$ cat src/rtl/reg_port_arbiter_pkg.sv
// Shared definitions for the register-port arbiter: data widths, requester IDs
// and the access sequencer state encoding.
package reg_port_arbiter_pkg;

    localparam int REG_W = 16;
    localparam int SEL_W = 3;

    // Requester identifiers, also used as the response owner tag.
    localparam logic CPU = 1'b0;
    localparam logic DBG = 1'b1;

    typedef enum logic [1:0] {
        ST_IDLE   = 2'd0,
        ST_ACCESS = 2'd1,
        ST_RESP   = 2'd2
    } state_t;

endpackage

$ cat src/rtl/reg_port_arbiter_rr_arb2.sv
// rr_arb2: two-requester grant logic. Round robin between cpu and dbg, or a
// fixed debug-wins priority when DBG_PRIORITY is non-zero. Grants are
// combinational; the fairness pointer advances only when a grant is taken.
module rr_arb2 #(
    parameter int DBG_PRIORITY = 0
) (
    input  logic clk,
    input  logic rst,
    input  logic i_cpu_req,
    input  logic i_dbg_req,
    input  logic i_accept,
    output logic o_cpu_gnt,
    output logic o_dbg_gnt
);

    // 1 = dbg wins the next tie; cleared so the cpu is served first after reset.
    logic r_dbg_next;
    logic w_dbg_wins;

    // Grant decode: a lone requester always wins, a tie goes by mode/pointer.
    always_comb begin
        // NOTE: every combinational output gets a value on every path, so no latch is inferred.
        w_dbg_wins = i_dbg_req && (!i_cpu_req || (DBG_PRIORITY != 0) || r_dbg_next);
        o_dbg_gnt  = w_dbg_wins;
        o_cpu_gnt  = i_cpu_req && !w_dbg_wins;
    end

    // Fairness pointer: whoever was just served yields the next tie.
    always_ff @(posedge clk) begin
        if (rst) begin
            r_dbg_next <= 1'b0;
        end else if (i_accept) begin
            // NOTE: state is updated with non-blocking assignments so every register sees pre-edge values.
            r_dbg_next <= o_cpu_gnt;
        end
    end

endmodule

$ cat src/rtl/reg_port_arbiter.sv
// reg_port_arbiter: shares a single register-file port between a CPU and a
// debug requester. One access is in flight at a time: accept in IDLE, one
// strobe cycle in ACCESS, then the response is held in RESP until its owner
// consumes it.
module reg_port_arbiter
    import reg_port_arbiter_pkg::*;
#(
    parameter int DBG_PRIORITY = 0
) (
    input  logic             clk,
    input  logic             rst,

    input  logic             cpu_req_valid,
    output logic             cpu_req_ready,
    input  logic             cpu_req_write,
    input  logic [SEL_W-1:0] cpu_req_sel,
    input  logic [REG_W-1:0] cpu_req_wdata,
    output logic             cpu_rsp_valid,
    input  logic             cpu_rsp_ready,

    input  logic             dbg_req_valid,
    output logic             dbg_req_ready,
    input  logic             dbg_req_write,
    input  logic [SEL_W-1:0] dbg_req_sel,
    input  logic [REG_W-1:0] dbg_req_wdata,
    output logic             dbg_rsp_valid,
    input  logic             dbg_rsp_ready,

    output logic [REG_W-1:0] rsp_data,

    output logic [SEL_W-1:0] rf_dst_sel,
    output logic [REG_W-1:0] rf_in,
    output logic             rf_in_en,
    output logic             rf_out_en,
    input  logic [REG_W-1:0] rf_out
);

    state_t             r_state;
    logic               r_owner;
    logic [REG_W-1:0]   r_rsp_data;
    logic [SEL_W-1:0]   r_rf_dst_sel;
    logic [REG_W-1:0]   r_rf_in;
    logic               r_rf_in_en;
    logic               r_rf_out_en;

    logic               w_cpu_gnt;
    logic               w_dbg_gnt;
    logic               w_idle;
    logic               w_resp;
    logic               w_accept;
    logic [SEL_W-1:0]   w_sel;
    logic [REG_W-1:0]   w_wdata;
    logic               w_write;
    logic               w_owner_rsp_ready;

    rr_arb2 #(
        .DBG_PRIORITY (DBG_PRIORITY)
    ) u_arb (
        .clk       (clk),
        .rst       (rst),
        .i_cpu_req (cpu_req_valid),
        .i_dbg_req (dbg_req_valid),
        .i_accept  (w_accept),
        .o_cpu_gnt (w_cpu_gnt),
        .o_dbg_gnt (w_dbg_gnt)
    );

    // Handshake decode: ready only in IDLE to the granted requester, response
    // valid only to the owner; both are suppressed while rst is asserted.
    always_comb begin
        w_idle            = (r_state == ST_IDLE) && !rst;
        w_resp            = (r_state == ST_RESP) && !rst;
        cpu_req_ready     = w_idle && w_cpu_gnt;
        dbg_req_ready     = w_idle && w_dbg_gnt;
        w_accept          = cpu_req_ready || dbg_req_ready;
        cpu_rsp_valid     = w_resp && (r_owner == CPU);
        dbg_rsp_valid     = w_resp && (r_owner == DBG);
        w_owner_rsp_ready = (r_owner == DBG) ? dbg_rsp_ready : cpu_rsp_ready;
        w_sel             = w_dbg_gnt ? dbg_req_sel   : cpu_req_sel;
        w_wdata           = w_dbg_gnt ? dbg_req_wdata : cpu_req_wdata;
        w_write           = w_dbg_gnt ? dbg_req_write : cpu_req_write;
    end

    // Access sequencer: latch the granted request, strobe the register file
    // for exactly one cycle, capture the read data and hold it for the owner.
    always_ff @(posedge clk) begin
        if (rst) begin
            // NOTE: all sequencer registers are cleared, not just the state, so an aborted access leaves no stale strobe, select or data on the pins.
            r_state      <= ST_IDLE;
            r_owner      <= CPU;
            r_rsp_data   <= '0;
            r_rf_dst_sel <= '0;
            r_rf_in      <= '0;
            r_rf_in_en   <= 1'b0;
            r_rf_out_en  <= 1'b0;
        end else begin
            // NOTE: strobes default low here and a later assignment in the same block overrides it, which makes them one-cycle pulses.
            r_rf_in_en  <= 1'b0;
            r_rf_out_en <= 1'b0;
            case (r_state)
                ST_IDLE: begin
                    if (w_accept) begin
                        r_owner      <= w_dbg_gnt ? DBG : CPU;
                        r_rf_dst_sel <= w_sel;
                        r_rf_in      <= w_wdata;
                        r_rf_in_en   <= w_write;
                        r_rf_out_en  <= !w_write;
                        r_state      <= ST_ACCESS;
                    end
                end
                ST_ACCESS: begin
                    // Write responses carry zero; reads take the port data now.
                    r_rsp_data <= r_rf_in_en ? '0 : rf_out;
                    r_state    <= ST_RESP;
                end
                ST_RESP: begin
                    if (w_owner_rsp_ready) begin
                        r_state <= ST_IDLE;
                    end
                end
                default: begin
                    r_state <= ST_IDLE;
                end
            endcase
        end
    end

    assign rsp_data   = r_rsp_data;
    assign rf_dst_sel = r_rf_dst_sel;
    assign rf_in      = r_rf_in;
    assign rf_in_en   = r_rf_in_en;
    assign rf_out_en  = r_rf_out_en;

endmodule
$ cat config.mk
export PLATFORM = ihp-sg13g2
export DESIGN_NAME = reg_port_arbiter
export DESIGN_NICKNAME = d
export VERILOG_FILES = /design/src/rtl/reg_port_arbiter_pkg.sv /design/src/rtl/reg_port_arbiter_rr_arb2.sv /design/src/rtl/reg_port_arbiter.sv
export SDC_FILE = /design/constraint.sdc
export NUM_CORES = 1
export LEC_CHECK = 0
export BUFFER_PORTS_ARGS = -buffer_cell sg13g2_buf_2
export CELL_PAD_IN_SITES_DETAIL_PLACEMENT = 1
export CELL_PAD_IN_SITES_GLOBAL_PLACEMENT = 1
export CORE_ASPECT_RATIO = 1.2
export CORE_MARGIN = 17
export CORE_UTILIZATION = 42
export CTS_CLUSTER_SIZE = 7
export DETAILED_ROUTE_END_ITERATION = 10
export PLACE_DENSITY = 0.94
export SYNTH_ARGS = -nofsm -noshare
export SYNTH_HDL_FRONTEND = slang
export SYNTH_SLANG_ARGS = --single-unit
$ cat constraint.sdc
create_clock -name clk -period 2.44 [get_ports clk]
set_input_delay 0.122 -clock clk [delete_from_list [all_inputs] [get_ports clk]]
set_output_delay 0.122 -clock clk [all_outputs]
set_load 0.05 [all_outputs]
# Word-level counts from Yosys, hierarchy flattened
# Index checks and enable logic that the tools add are counted.
[totals] reg_bits=41 inputBits=62
[op_classes] eq_ne=4 mux=9 bitwise_logic=3 reduce_logical=18
[op_table] op="$mux 16" n=2
[op_table] op="$logic_and 1x1->1" n=8
[op_table] op="$pmux 2 s3" n=1
[op_table] op="$logic_not 1->1" n=4
[op_table] op="$mux 2" n=2
[op_table] op="$reduce_and 2->1" n=2
[op_table] op="$mux 1" n=3
[op_table] op="$mux 3" n=1
[op_table] op="$not 1->1" n=3
[op_table] op="$reduce_or 3->1" n=1
[op_table] op="$eq 2x1->1 const B" n=1
[op_table] op="$eq 2x2->1 const B" n=1
[op_table] op="$logic_not 2->1" n=1
[op_table] op="$logic_or 1x1->1" n=2
[op_table] op="$ne 2x1->1 const B" n=1
[op_table] op="$ne 2x2->1 const B" n=1

# Longest topological paths before layout
# Gate-level depths: netlist of the first run.
[depth] ltp_word=9 ltp_mapped=5 ltp_nobuf=3

# Modules after synthesis
# Synthesis of the first run repeated with hierarchy kept, for this count alone.
[unflattened] cells_unflattened=188 area_unflattened_um2=3750.4
[by_module_without_submodules] module="reg_port_arbiter" instances=1 cells_each=179 area_per_inst_um2=3628.8 seq_area_each_um2=1959.6
[by_module_without_submodules] module="rr_arb2" instances=1 cells_each=9 area_per_inst_um2=121.6 seq_area_each_um2=49.0

# Worst setup path before layout of the first run
# OpenSTA, ideal clock, no wires.
[synth_timing] kind="register -> output" start="register r_state[1]" end="output port cpu_rsp_valid" t_arrival_ns=0.806 setup_slack_ns=1.512 path_stages_with_launch=3 cell_sequence="dfrbpq_1 nand2b_1 nor3_1"
[synth_via] elab_chain_cells=3
[synth_rtl] item="start: declaration" line="reg_port_arbiter.sv:38" source="state_t r_state;"
[synth_rtl] item="start signal: assignment" line="reg_port_arbiter.sv:89" source="r_state <= ST_IDLE;"
[synth_rtl] item="start signal: assignment" line="reg_port_arbiter.sv:108" source="r_state <= ST_ACCESS;"
[synth_rtl] item="start signal: assignment" line="reg_port_arbiter.sv:114" source="r_state <= ST_RESP;"
[synth_rtl] item="$eq 2x2->1" line="reg_port_arbiter.sv:72" source="w_resp = (r_state == ST_RESP) && !rst;"
[synth_rtl] item="$logic_and 1x1->1" line="reg_port_arbiter.sv:72"
[synth_rtl] item="$logic_and 1x1->1" line="reg_port_arbiter.sv:76" source="cpu_rsp_valid = w_resp && (r_owner == CPU);"
[synth_rtl] item="end: declaration" line="reg_port_arbiter.sv:18" source="output logic cpu_rsp_valid,"
# No other way between the ends.

# Final worst setup path of the first run
[layout_timing] start="register r_state[1]" end="output port cpu_req_ready"
[layout_via] elab_chain_cells=3
[layout_rtl] item="$logic_not 2->1" line="reg_port_arbiter.sv:71" source="w_idle = (r_state == ST_IDLE) && !rst;"
[layout_rtl] item="$logic_and 1x1->1" line="reg_port_arbiter.sv:71"
[layout_rtl] item="$logic_and 1x1->1" line="reg_port_arbiter.sv:73" source="cpu_req_ready = w_idle && w_cpu_gnt;"
[layout_rtl] item="end: declaration" line="reg_port_arbiter.sv:14" source="output logic cpu_req_ready,"
# No other way between the ends.

==> run metrics, run 1 <==
synth warn 1; unrepaired setup endpoints after global routing no; Crit. End Element output pin; hpwl dp ~9.3 mm; drt first pass iters 4; pins over their fanout limit 0; fin crit share 0.608; max-slew violations 0; CTS tree done; DR WL Metal3 about 4.3 mm; DR vias roughly 2400; Slew headroom 0.930; synthesized netlist cell count 262; Final #Nets a little under 500; fraction of layout cells with a size suffix above 1 0.274; grt Metal3 use 0.111; PostCTS Resize Cnt 0; worst hold path cell count 3; Fillers 722; grt peak-use layer Metal2; synthesized cell area approximately 0.0043 sq mm; CTS clk-pin slew, worst paths 0.05 ns; tapcell count 0; multi-input logic area ~0.0017 sq mm; Post-DP Area between 0.005 and 0.006 sq mm; worst path cell trace nor2_2, buf_1, buf_1, and4_1, buf_2; core area slightly below 0.01 sq mm; first-pass GRT wire length about 17 mm; Critical Path Source Type flop; DRT Wirelength around 11 mm; Worst-Skew Late Latency between 0.2 and 0.25 ns; drt wl/cell between 20 and 30 um; Worst Path Arrival ~1.4 ns; DIE HEIGHT roughly 150 um; vias per std cell approximately 5.5; number of diodes 0; top cell type by total area after synthesis dfrbpq_1; Top cell by count, worst path buf_1; share of the synthesized area in the top cell type 0.463; Post CTS Setup Buffer Count 0; Area contributors post-synth dfrbpq_1 (46%), nand4_1 (9.5%), and4_1 (7.0%), buf_8 (6.0%), a21o_1 (5.9%); Area Growth Syn to Fin 28.4%; total CTS buffers 9; I/O pin count slightly above 100; Longest Clk Path Bufs 2; final instance area 0.00557 sq mm; PwrDens about 300 mW/mm^2; CP top delay family buffers and inverters; Fin Setup TNS 0 ns; vias in the first global route around 2500; R2R cell count 7; total track usage 0.0836; Hold-fix buffers, CTS 0; endpoints failing hold 0; Max Freq around 0.67 GHz; pin count of the biggest net entering global routing 9; Initial Util 0.444; crit path max fanout 8; DRC 0; status finished clean; VDD IR max between 3 and 4 mV; Top FF cell, synth dfrbpq_1; setup violators final 0; Crit path largest cell delay about 0.22 ns; Metal4 GRT Util 0; WP buf/inv 3; Global Route Metal2 Usage 0.237; Final Util 0.571; wire length on Metal4 between 200 and 250 um; Worst Path Required about 2.3 ns; Synth cell types 27; commonest non-fill, non-tap cell in the layout buf_2; row count 28; Metal2 WL 6.64 mm; Worst Tran Pin Value about 0.18 ns; hold crit path type primary input to flop; P_leak around 240 nW; minimum clock period between 1 and 1.5 ns; clock root buffer buf_4; initial antenna violation count 0; most frequent cells in the layout buf_2 (103), inv_1 (47), dfrbpq_1 (41), tiehi (41), nand4_1 (38); H-Tree Depth 3; Syn Area/Cell about 17 sq um; Sink Count just over 40; slowest CP cell dfrbpq_1; total congestion overflow 0; Max Cap Viol 0; Total Die Area 0.0184 sq mm; Worst path depth 5; total power approximately 1.7 mW; register area between 0.002 and 0.0025 sq mm; port bufs between 100 and 150; Iteration-0 DRC Markers roughly 160; clk_skew 0.00504 ns; register area share after synthesis 0.463; RePlAce Congestion around 0.53; antenna-violating nets left 0; Synth Register Bits just over 40; Setup CP Type flop to output pin; die span in x between 100 and 150 um
## state kept, by name (all words and copies together) (netlist names)
register / count
rf_in: 16
r_owner: 1
rf_dst_sel: 3
rf_in_en: 1
rsp_data: 16
r_state: 2
u_arb.r_dbg_next: 1
rf_out_en: 1
## Yosys cell counts (2+ instances only)
cell / number
nand3b_1: 18
nand2_1: 17
nand3_1: 3
a21o_1: 20
buf_2: 6
buf_1: 8
buf_8: 11
nor3_1: 2
dfrbpq_1: 41
o21ai_1: 2
nand4_1: 38
and4_1: 21
a21oi_1: 20
nand2b_1: 2
buf_4: 2
inv_1: 40
## power by group
group | total, mW | internal [mW] | switching, mW
Clock | 0.304 | 0.144 | 0.160
Sequential | 1.01 | 0.985 | 0.0238
Combinational | 0.372 | 0.137 | 0.234
Total | 1.68 | 1.27 | 0.418
## cell families after synthesis
family | count (synthesis) | share of synthesized area
other cells | 1 | 0.00167
compound gates | 42 | 0.105
flops | 41 | 0.463
buf+inv | 67 | 0.143
mux | 1 | 0.00419
simple gates | 110 | 0.283
## worst reg2reg max path, stage by stage, from the launching register on
cell and delay (ns):
dfrbpq_1 0.22, nor2_2 0.16, buf_2 0.14, buf_1 0.14, buf_1 0.16, buf_1 0.18
a21o_1 0.14, and4_1 0.14
## layout make-up
cell class	instances	share of cell area
sequential	41	0.361
inverter	40	0.0391
clock buffer	9	0.0235
clock inverter	7	0.00684
timing repair buffer	136	0.211
multi-input combinational	153	0.305
tie	41	0.0535
## metal layers
metal / vias up / part of all wire
Metal5: - / 0
Metal4: 0 / 0.020
Metal3: 49 / 0.39
Metal2: 1087 / 0.59
Metal1: 1233 / -
## path summary, 6_finish.rpt
check / endpoint / slack (ns) / from
hold / removal: rf_in_en / 0.08 / cpu_req_write
hold reg to reg: rsp_data[2] / 0.30 / rsp_data[2]
setup / recovery: cpu_req_ready / 0.96 / r_state[1]
setup reg to reg: rf_in[8] / 1.04 / r_state[1]
## metrics by stage
stage / std cells / worst slack (ns) / hold slack, ns
floorplan: 302 / 1.51 / 0.232
global placement: 411 / 1.15 / 0.281
detailed placement: 411 / 1.07 / 0.286
CTS: 427 / 0.950 / 0.0651
global route: 427 / 0.841 / 0.0575
finish: 427 / 0.957 / 0.0758
Power figures use the tool's default switching activity.
==> run 2: changes to the inputs <==
Settings changed: CORE_UTILIZATION 42 to 39, PLACE_DENSITY 0.94 to 0.88.
Clock period 2.44 ns to 1.5 ns, I/O delays scaled along.
==> run 2 against run 1 <==
  * Critical path depth is 1 lower
  * Core utilization is 5.1 points lower
  * Hold slack worse by 0.053 ns
  * Design area is 1.1% higher
  * Clock skew is 0.0014 ns lower
  * Combinational power is 63% higher
  * Power is 63% higher
  * Register-to-register slack worse by 0.69 ns
  * First-iteration DRC count is 32% higher
  * Global-route usage is 0.30 points lower
  * Largest cell class unchanged
==> run metrics, run 2 (synthesis gave the netlist of run 1 again) <==
total power 2.74 mW (+63%); minimum clock period approximately 1.2 ns; Worst Tran Pin Value 0.180 ns (+0.00320 ns); initial antenna violation count 0 (unchanged); max-slew violations 0 (unchanged); Area Growth Syn to Fin 29.8%; unrepaired setup endpoints after global routing no; Longest Clk Path Bufs 2 (unchanged); crit path max fanout 8 (unchanged); DIE HEIGHT 149 um (+2.9%); setup violators final 0 (unchanged); PwrDens 488 mW/mm^2 (+61%); DRC 0 (unchanged); DRT Wirelength 11.0 mm (-1.7%); Max Cap Viol 0 (unchanged); Post-DP Area 0.00544 sq mm (+0.81%); Crit. End Element output pin; fraction of layout cells with a size suffix above 1 0.270 (-0.00442); setup ws final 0.305 ns (-0.652 ns); Setup CP Type flop to output pin; drt first pass iters 4 (unchanged); hpwl dp 9.14 mm (-2.0%); commonest non-fill, non-tap cell in the layout buf_2; final instance area 0.00563 sq mm (+1.1%); total track usage 0.0806 (-0.00303); die span in x 130 um (+2.8%); flop2flop setup slack 0.35 ns (-0.69 ns); Sink Count 41 (unchanged); total congestion overflow 0 (unchanged); P_leak 304 nW (+26%); Max Freq 0.837 GHz; core area 0.0108 sq mm (+11%); Worst-Skew Late Latency 0.23 ns (about the same); worst r2r dst rf_in[3]; Fillers 788 (+9.1%); Critical Path Source Type flop; total CTS buffers 9 (unchanged); clk_skew 0.00367 ns (-0.00137 ns); fin crit share 0.797; port bufs 102 (unchanged); I/O pin count 103 (unchanged); RR Startpoint r_state[1]; Total Die Area 0.0195 sq mm (+5.7%); H-Tree Depth 3 (unchanged); worst path cell trace nor2_2, buf_1, and4_1, buf_2; vias in the first global route 2563 (+4.0%); RePlAce Congestion 0.553 (+4.9%); pin count of the biggest net entering global routing 9 (unchanged); Crit path largest cell delay 0.22 ns (about the same); Worst Path Arrival 1.12 ns (-0.24 ns); crit path from r_state[1]; Final #Nets 491 (+1.4%); Place WS 0.374 ns (-0.695 ns); R2R cell count 5 (-2); Slew headroom 0.928 (-0.00128); endpoints failing hold 0 (unchanged); Worst Path Required 1.42 ns (-0.90 ns); number of diodes 0 (unchanged); most frequent cells in the layout buf_2 (103), inv_1 (47), dfrbpq_1 (41), tiehi (41), buf_1 (39); CTS clk-pin slew, worst paths 0.05 ns (about the same); CP endpoint dbg_req_ready; DR vias 2361 (-0.34%); Worst path depth 4 (-1); Iteration-0 DRC Markers 205 (+32%); hold crit path type primary input to flop; vias per std cell 5.44 (-1.9%); VDD IR max 4.18 mV (+5.6%); drt wl/cell 25.3 um (-3.3%); tapcell count 0 (unchanged); first-pass GRT wire length 17.2 mm (+0.59%); antenna-violating nets left 0 (unchanged); slowest CP cell dfrbpq_1; status finished clean; WP buf/inv 2 (-1); Initial Util 0.400 (-0.0442); row count 30 (+7.1%); Fin Setup TNS 0 ns (unchanged); clock root buffer buf_4; CTS tree done; CP top delay family simple AND/OR/NAND/NOR gates; pins over their fanout limit 0 (unchanged); Post CTS Setup Buffer Count 0 (unchanged)
==> run 2: cell count changes in the layout (fill, tap and decap cells not counted), sizes merged <==
cell / previous run / this run
buf: 145 / 151
dlygate4sd3: 0 / 1
==> run 2: worst min path at each step <==
stage	from	to	slack, ns	cells after the start
after global placement	rst	rsp_data[2]	0.24	2
after floorplan	cpu_req_write	rf_in_en	0.19	2
after global routing	rf_out[10]	rsp_data[10]	0.009	3
after detailed placement	rst	rsp_data[2]	0.24	2
final	rf_out[2]	rsp_data[2]	0.02	3
after CTS	rf_out[2]	rsp_data[2]	0.01	3
==> run 2: through the flow <==
stage                     std cells  utilization  hold WS, ns
after CTS                       434        0.519       0.0134
after global routing            434        0.519      0.00882
after global placement          417        0.502        0.239
after floorplan                 302            -        0.185
after detailed placement        417        0.502        0.243
final                           434        0.519       0.0228
==> run 2: final cells by class <==
cell class / instances / area [sq um] / area share
multi-input cells: 153 / 1700 / 0.302
clock inverters: 7 / 38.1 / 0.00677
repair buffers: 143 / 1230 / 0.219
clock buffers: 9 / 131 / 0.0232
inverters: 40 / 218 / 0.0387
tie cells: 41 / 298 / 0.0529
flip-flops and latches: 41 / 2010 / 0.357
==> run 2: tightest hold or removal path, delay by kind of cell <==
family / cells / cell delay [ns]
buffers and inverters: 1 / 0.06
AO/OA/AOI/OAI: 1 / 0.05
AND/OR/NAND/NOR: 1 / 0.04
==> run 2: what timing repair did <==
action                                 in CTS  in global routing
endpoints found under the hold margin       1                  0
gates resized for setup                     0                  0
hold buffers                                1                  0
==> run 2: metal layers <==
layer	vias to the layer above	GRT usage	wire, um
Metal1	1248	-	-
Metal2	1068	0.232	6230
Metal3	45	0.109	4470
Metal4	0	0	288
Metal5	-	0	0
==> run 2: report_power, final <==
| group | total, mW | internal (mW) | switching [mW] |
|---|---|---|---|
| Combinational | 0.608 | 0.230 | 0.378 |
| Clock | 0.495 | 0.234 | 0.260 |
| Sequential | 1.64 | 1.60 | 0.0388 |
| Total | 2.74 | 2.07 | 0.677 |
==> run 3: changes to the inputs <==
Settings changed: CORE_UTILIZATION 39 to 35, PLACE_DENSITY 0.88 to 0.84.
Clock period 1.5 ns to 1.05 ns, I/O delays scaled along.
==> run 3 against run 2 <==
  * Core utilization is 1.1 points lower
  * Combinational power rose by 62%
  * Clock power rose by 45%
  * Sequential share of layout area shrank 2.3 points
  * Critical endpoint unchanged
==> run metrics, run 3 (synthesis gave the netlist of run 1 again) <==
Worst Path Arrival 0.95 ns (-0.17 ns); Iteration-0 DRC Markers 191 (-6.8%); RR Startpoint r_state[0]; DRT Wirelength 11.6 mm (+5.6%); CTS tree done; total CTS buffers 9 (unchanged); RePlAce Congestion 0.512 (-7.4%); register area 0.00201 sq mm (+0.27%); Fillers 865 (+9.8%); PwrDens 671 mW/mm^2 (+38%); Setup CP Type flop to output pin; commonest non-fill, non-tap cell in the layout buf_2; DRC 0 (unchanged); Max Cap Viol 0 (unchanged); # placed instances 417 (unchanged); power share of the clock group 0.178 (-0.002); row count 31 (+3.3%); port bufs 102 (unchanged); drt first pass iters 4 (unchanged); clock root buffer buf_4; multi-input logic area 0.00172 sq mm (+1.2%); Max Freq ~1 GHz; Top Metal Used Metal4; VDD IR max 4.93 mV (+18%); DR vias 2419 (+2.5%); crit path max fanout 7 (-1); vias in the first global route 2537 (-1.0%); most frequent cells in the layout buf_2 (108), inv_1 (47), tiehi (41); die span in x 136 um (+4.1%); endpoints failing hold 0 (unchanged); Sink Count 41 (unchanged); minimum clock period approximately 1 ns; Comb power frac 0.244 (+0.023); Psw 1.00 mW (+48%); DIE HEIGHT 156 um (+4.3%); vias per std cell 5.35 (-1.6%); Area Growth Syn to Fin 39.1%; R2R cell count 5 (unchanged); unrepaired setup endpoints after global routing yes; P_leak 350 nW (+15%); H-Tree Depth 3 (unchanged); worst r2r dst rsp_data[11]; total track usage 0.0765 (-0.00400); antenna-violating nets left 0 (unchanged); total congestion overflow 0 (unchanged); fin crit share 0.950; min-delay src rf_out[5]; sw frac 0.247 (+0.000515); Metal2 WL 6.96 mm (+12%); Crit. End Element output pin; Slew headroom 0.927 (-0.000994); Worst Tran Pin Value 0.182 ns (+0.00249 ns); internal cell power 3.05 mW (+47%); pins over their fanout limit 0 (unchanged); pin count of the biggest net entering global routing 9 (unchanged); Worst-Skew Late Latency 0.23 ns (about the same); hpwl dp 9.43 mm (+3.2%); Final #Nets 509 (+3.7%); max-slew violations 0 (unchanged); flop2flop setup slack 0.08 ns (-0.27 ns); Total Die Area 0.0211 sq mm (+8.6%); fraction of layout cells with a size suffix above 1 0.305 (+0.0357); first-pass GRT wire length 17.7 mm (+2.7%); drt wl/cell 25.7 um (+1.4%); initial antenna violation count 0 (unchanged); status finished clean; core area 0.0119 sq mm (+9.6%); Hold Path End rsp_data[5]; tapcell count 0 (unchanged); setup violators final 0 (unchanged); clk_skew 0.00243 ns (-0.00124 ns); worst hold path cell count 3 (unchanged); DR WL Metal3 4.32 mm (-3.5%); number of diodes 0 (unchanged); wire length on Metal4 331 um (+15%); hold crit path type primary input to flop; fin cells 452 (+4.1%); I/O pin count 103 (unchanged); Post-DP Area 0.00550 sq mm (+1.0%); sequential power share 0.579 (-0.019); Initial Util 0.365 (-0.0349); final instance area 0.00603 sq mm (+7.2%); Longest Clk Path Bufs 2 (unchanged); Worst Path Required 1.00 ns (-0.42 ns); CTS clk-pin slew, worst paths 0.04 ns (about the same); Critical Path Source Type flop
==> run 3: critical path, cell delays in order, from the launching register on <==
cell      delay, ns
dfrbpq_2       0.20
nor2_2         0.08
buf_8          0.10
buf_16         0.07
and4_1         0.17
buf_8          0.10
==> run 3: final cells by class <==
| class | instances | area share |
|---|---|---|
| flip-flops and latches | 41 | 0.334 |
| multi-input cells | 153 | 0.285 |
| repair buffers | 161 | 0.267 |
| tie cells | 41 | 0.0493 |
| inverters | 40 | 0.0361 |
| clock buffers | 9 | 0.0217 |
| clock inverters | 7 | 0.00632 |
==> run 3: power by group through the flow <==
stage          Sequential [mW]  Clock (mW)  Combinational, mW
6_report                  2.34       0.719              0.985
2_1_floorplan             2.57           0              0.440
3_5_place_dp              2.37           0              0.897
3_3_place_gp              2.37           0              0.875
4_1_cts                   2.34       0.746              0.936
5_1_grt                   2.35       0.818               1.07
==> run 3: stage by stage <==
stage                     TNS [ns]  setup slack [ns]  hold slack (ns)  utilization  total power [mW]
after floorplan                  0             0.192            0.163            -              3.01
after global placement           0             0.116            0.221        0.463              3.24
after detailed placement         0            0.0507            0.217        0.463              3.27
after CTS                        0            0.0109         0.000513        0.492              4.02
after global routing       -0.0204           -0.0117          0.00140        0.508              4.24
final                            0            0.0524           0.0114        0.508              4.05
==> run 3: how the worst max path moves through the flow <==
stage	startpoint	endpoint	slack [ns]	cells past startpoint
after global routing	r_state[1]	dbg_req_ready	-0.01	5
after global placement	r_state[1]	rf_in[7]	0.12	5
final	r_state[1]	dbg_req_ready	0.05	5
after CTS	r_state[0]	cpu_req_ready	0.01	5
after floorplan	r_state[1]	cpu_rsp_valid	0.19	2
after detailed placement	r_state[1]	rf_in[7]	0.05	5
==> run 3: layer usage <==
| metal | track usage | up-vias |
|---|---|---|
| Metal5 | 0 | - |
| Metal4 | 0.00152 | 0 |
| Metal3 | 0.101 | 61 |
| Metal2 | 0.216 | 1074 |
| Metal1 | - | 1284 |
==> run 3: repair_timing <==
item / in CTS / in global routing
setup endpoints to repair: 2 / 13
setup buffers: 4 / 5
pin swaps: 1 / 1
gates resized for setup: 10 / 15
hold buffers: 6 / 4
endpoints found under the hold margin: 7 / 4
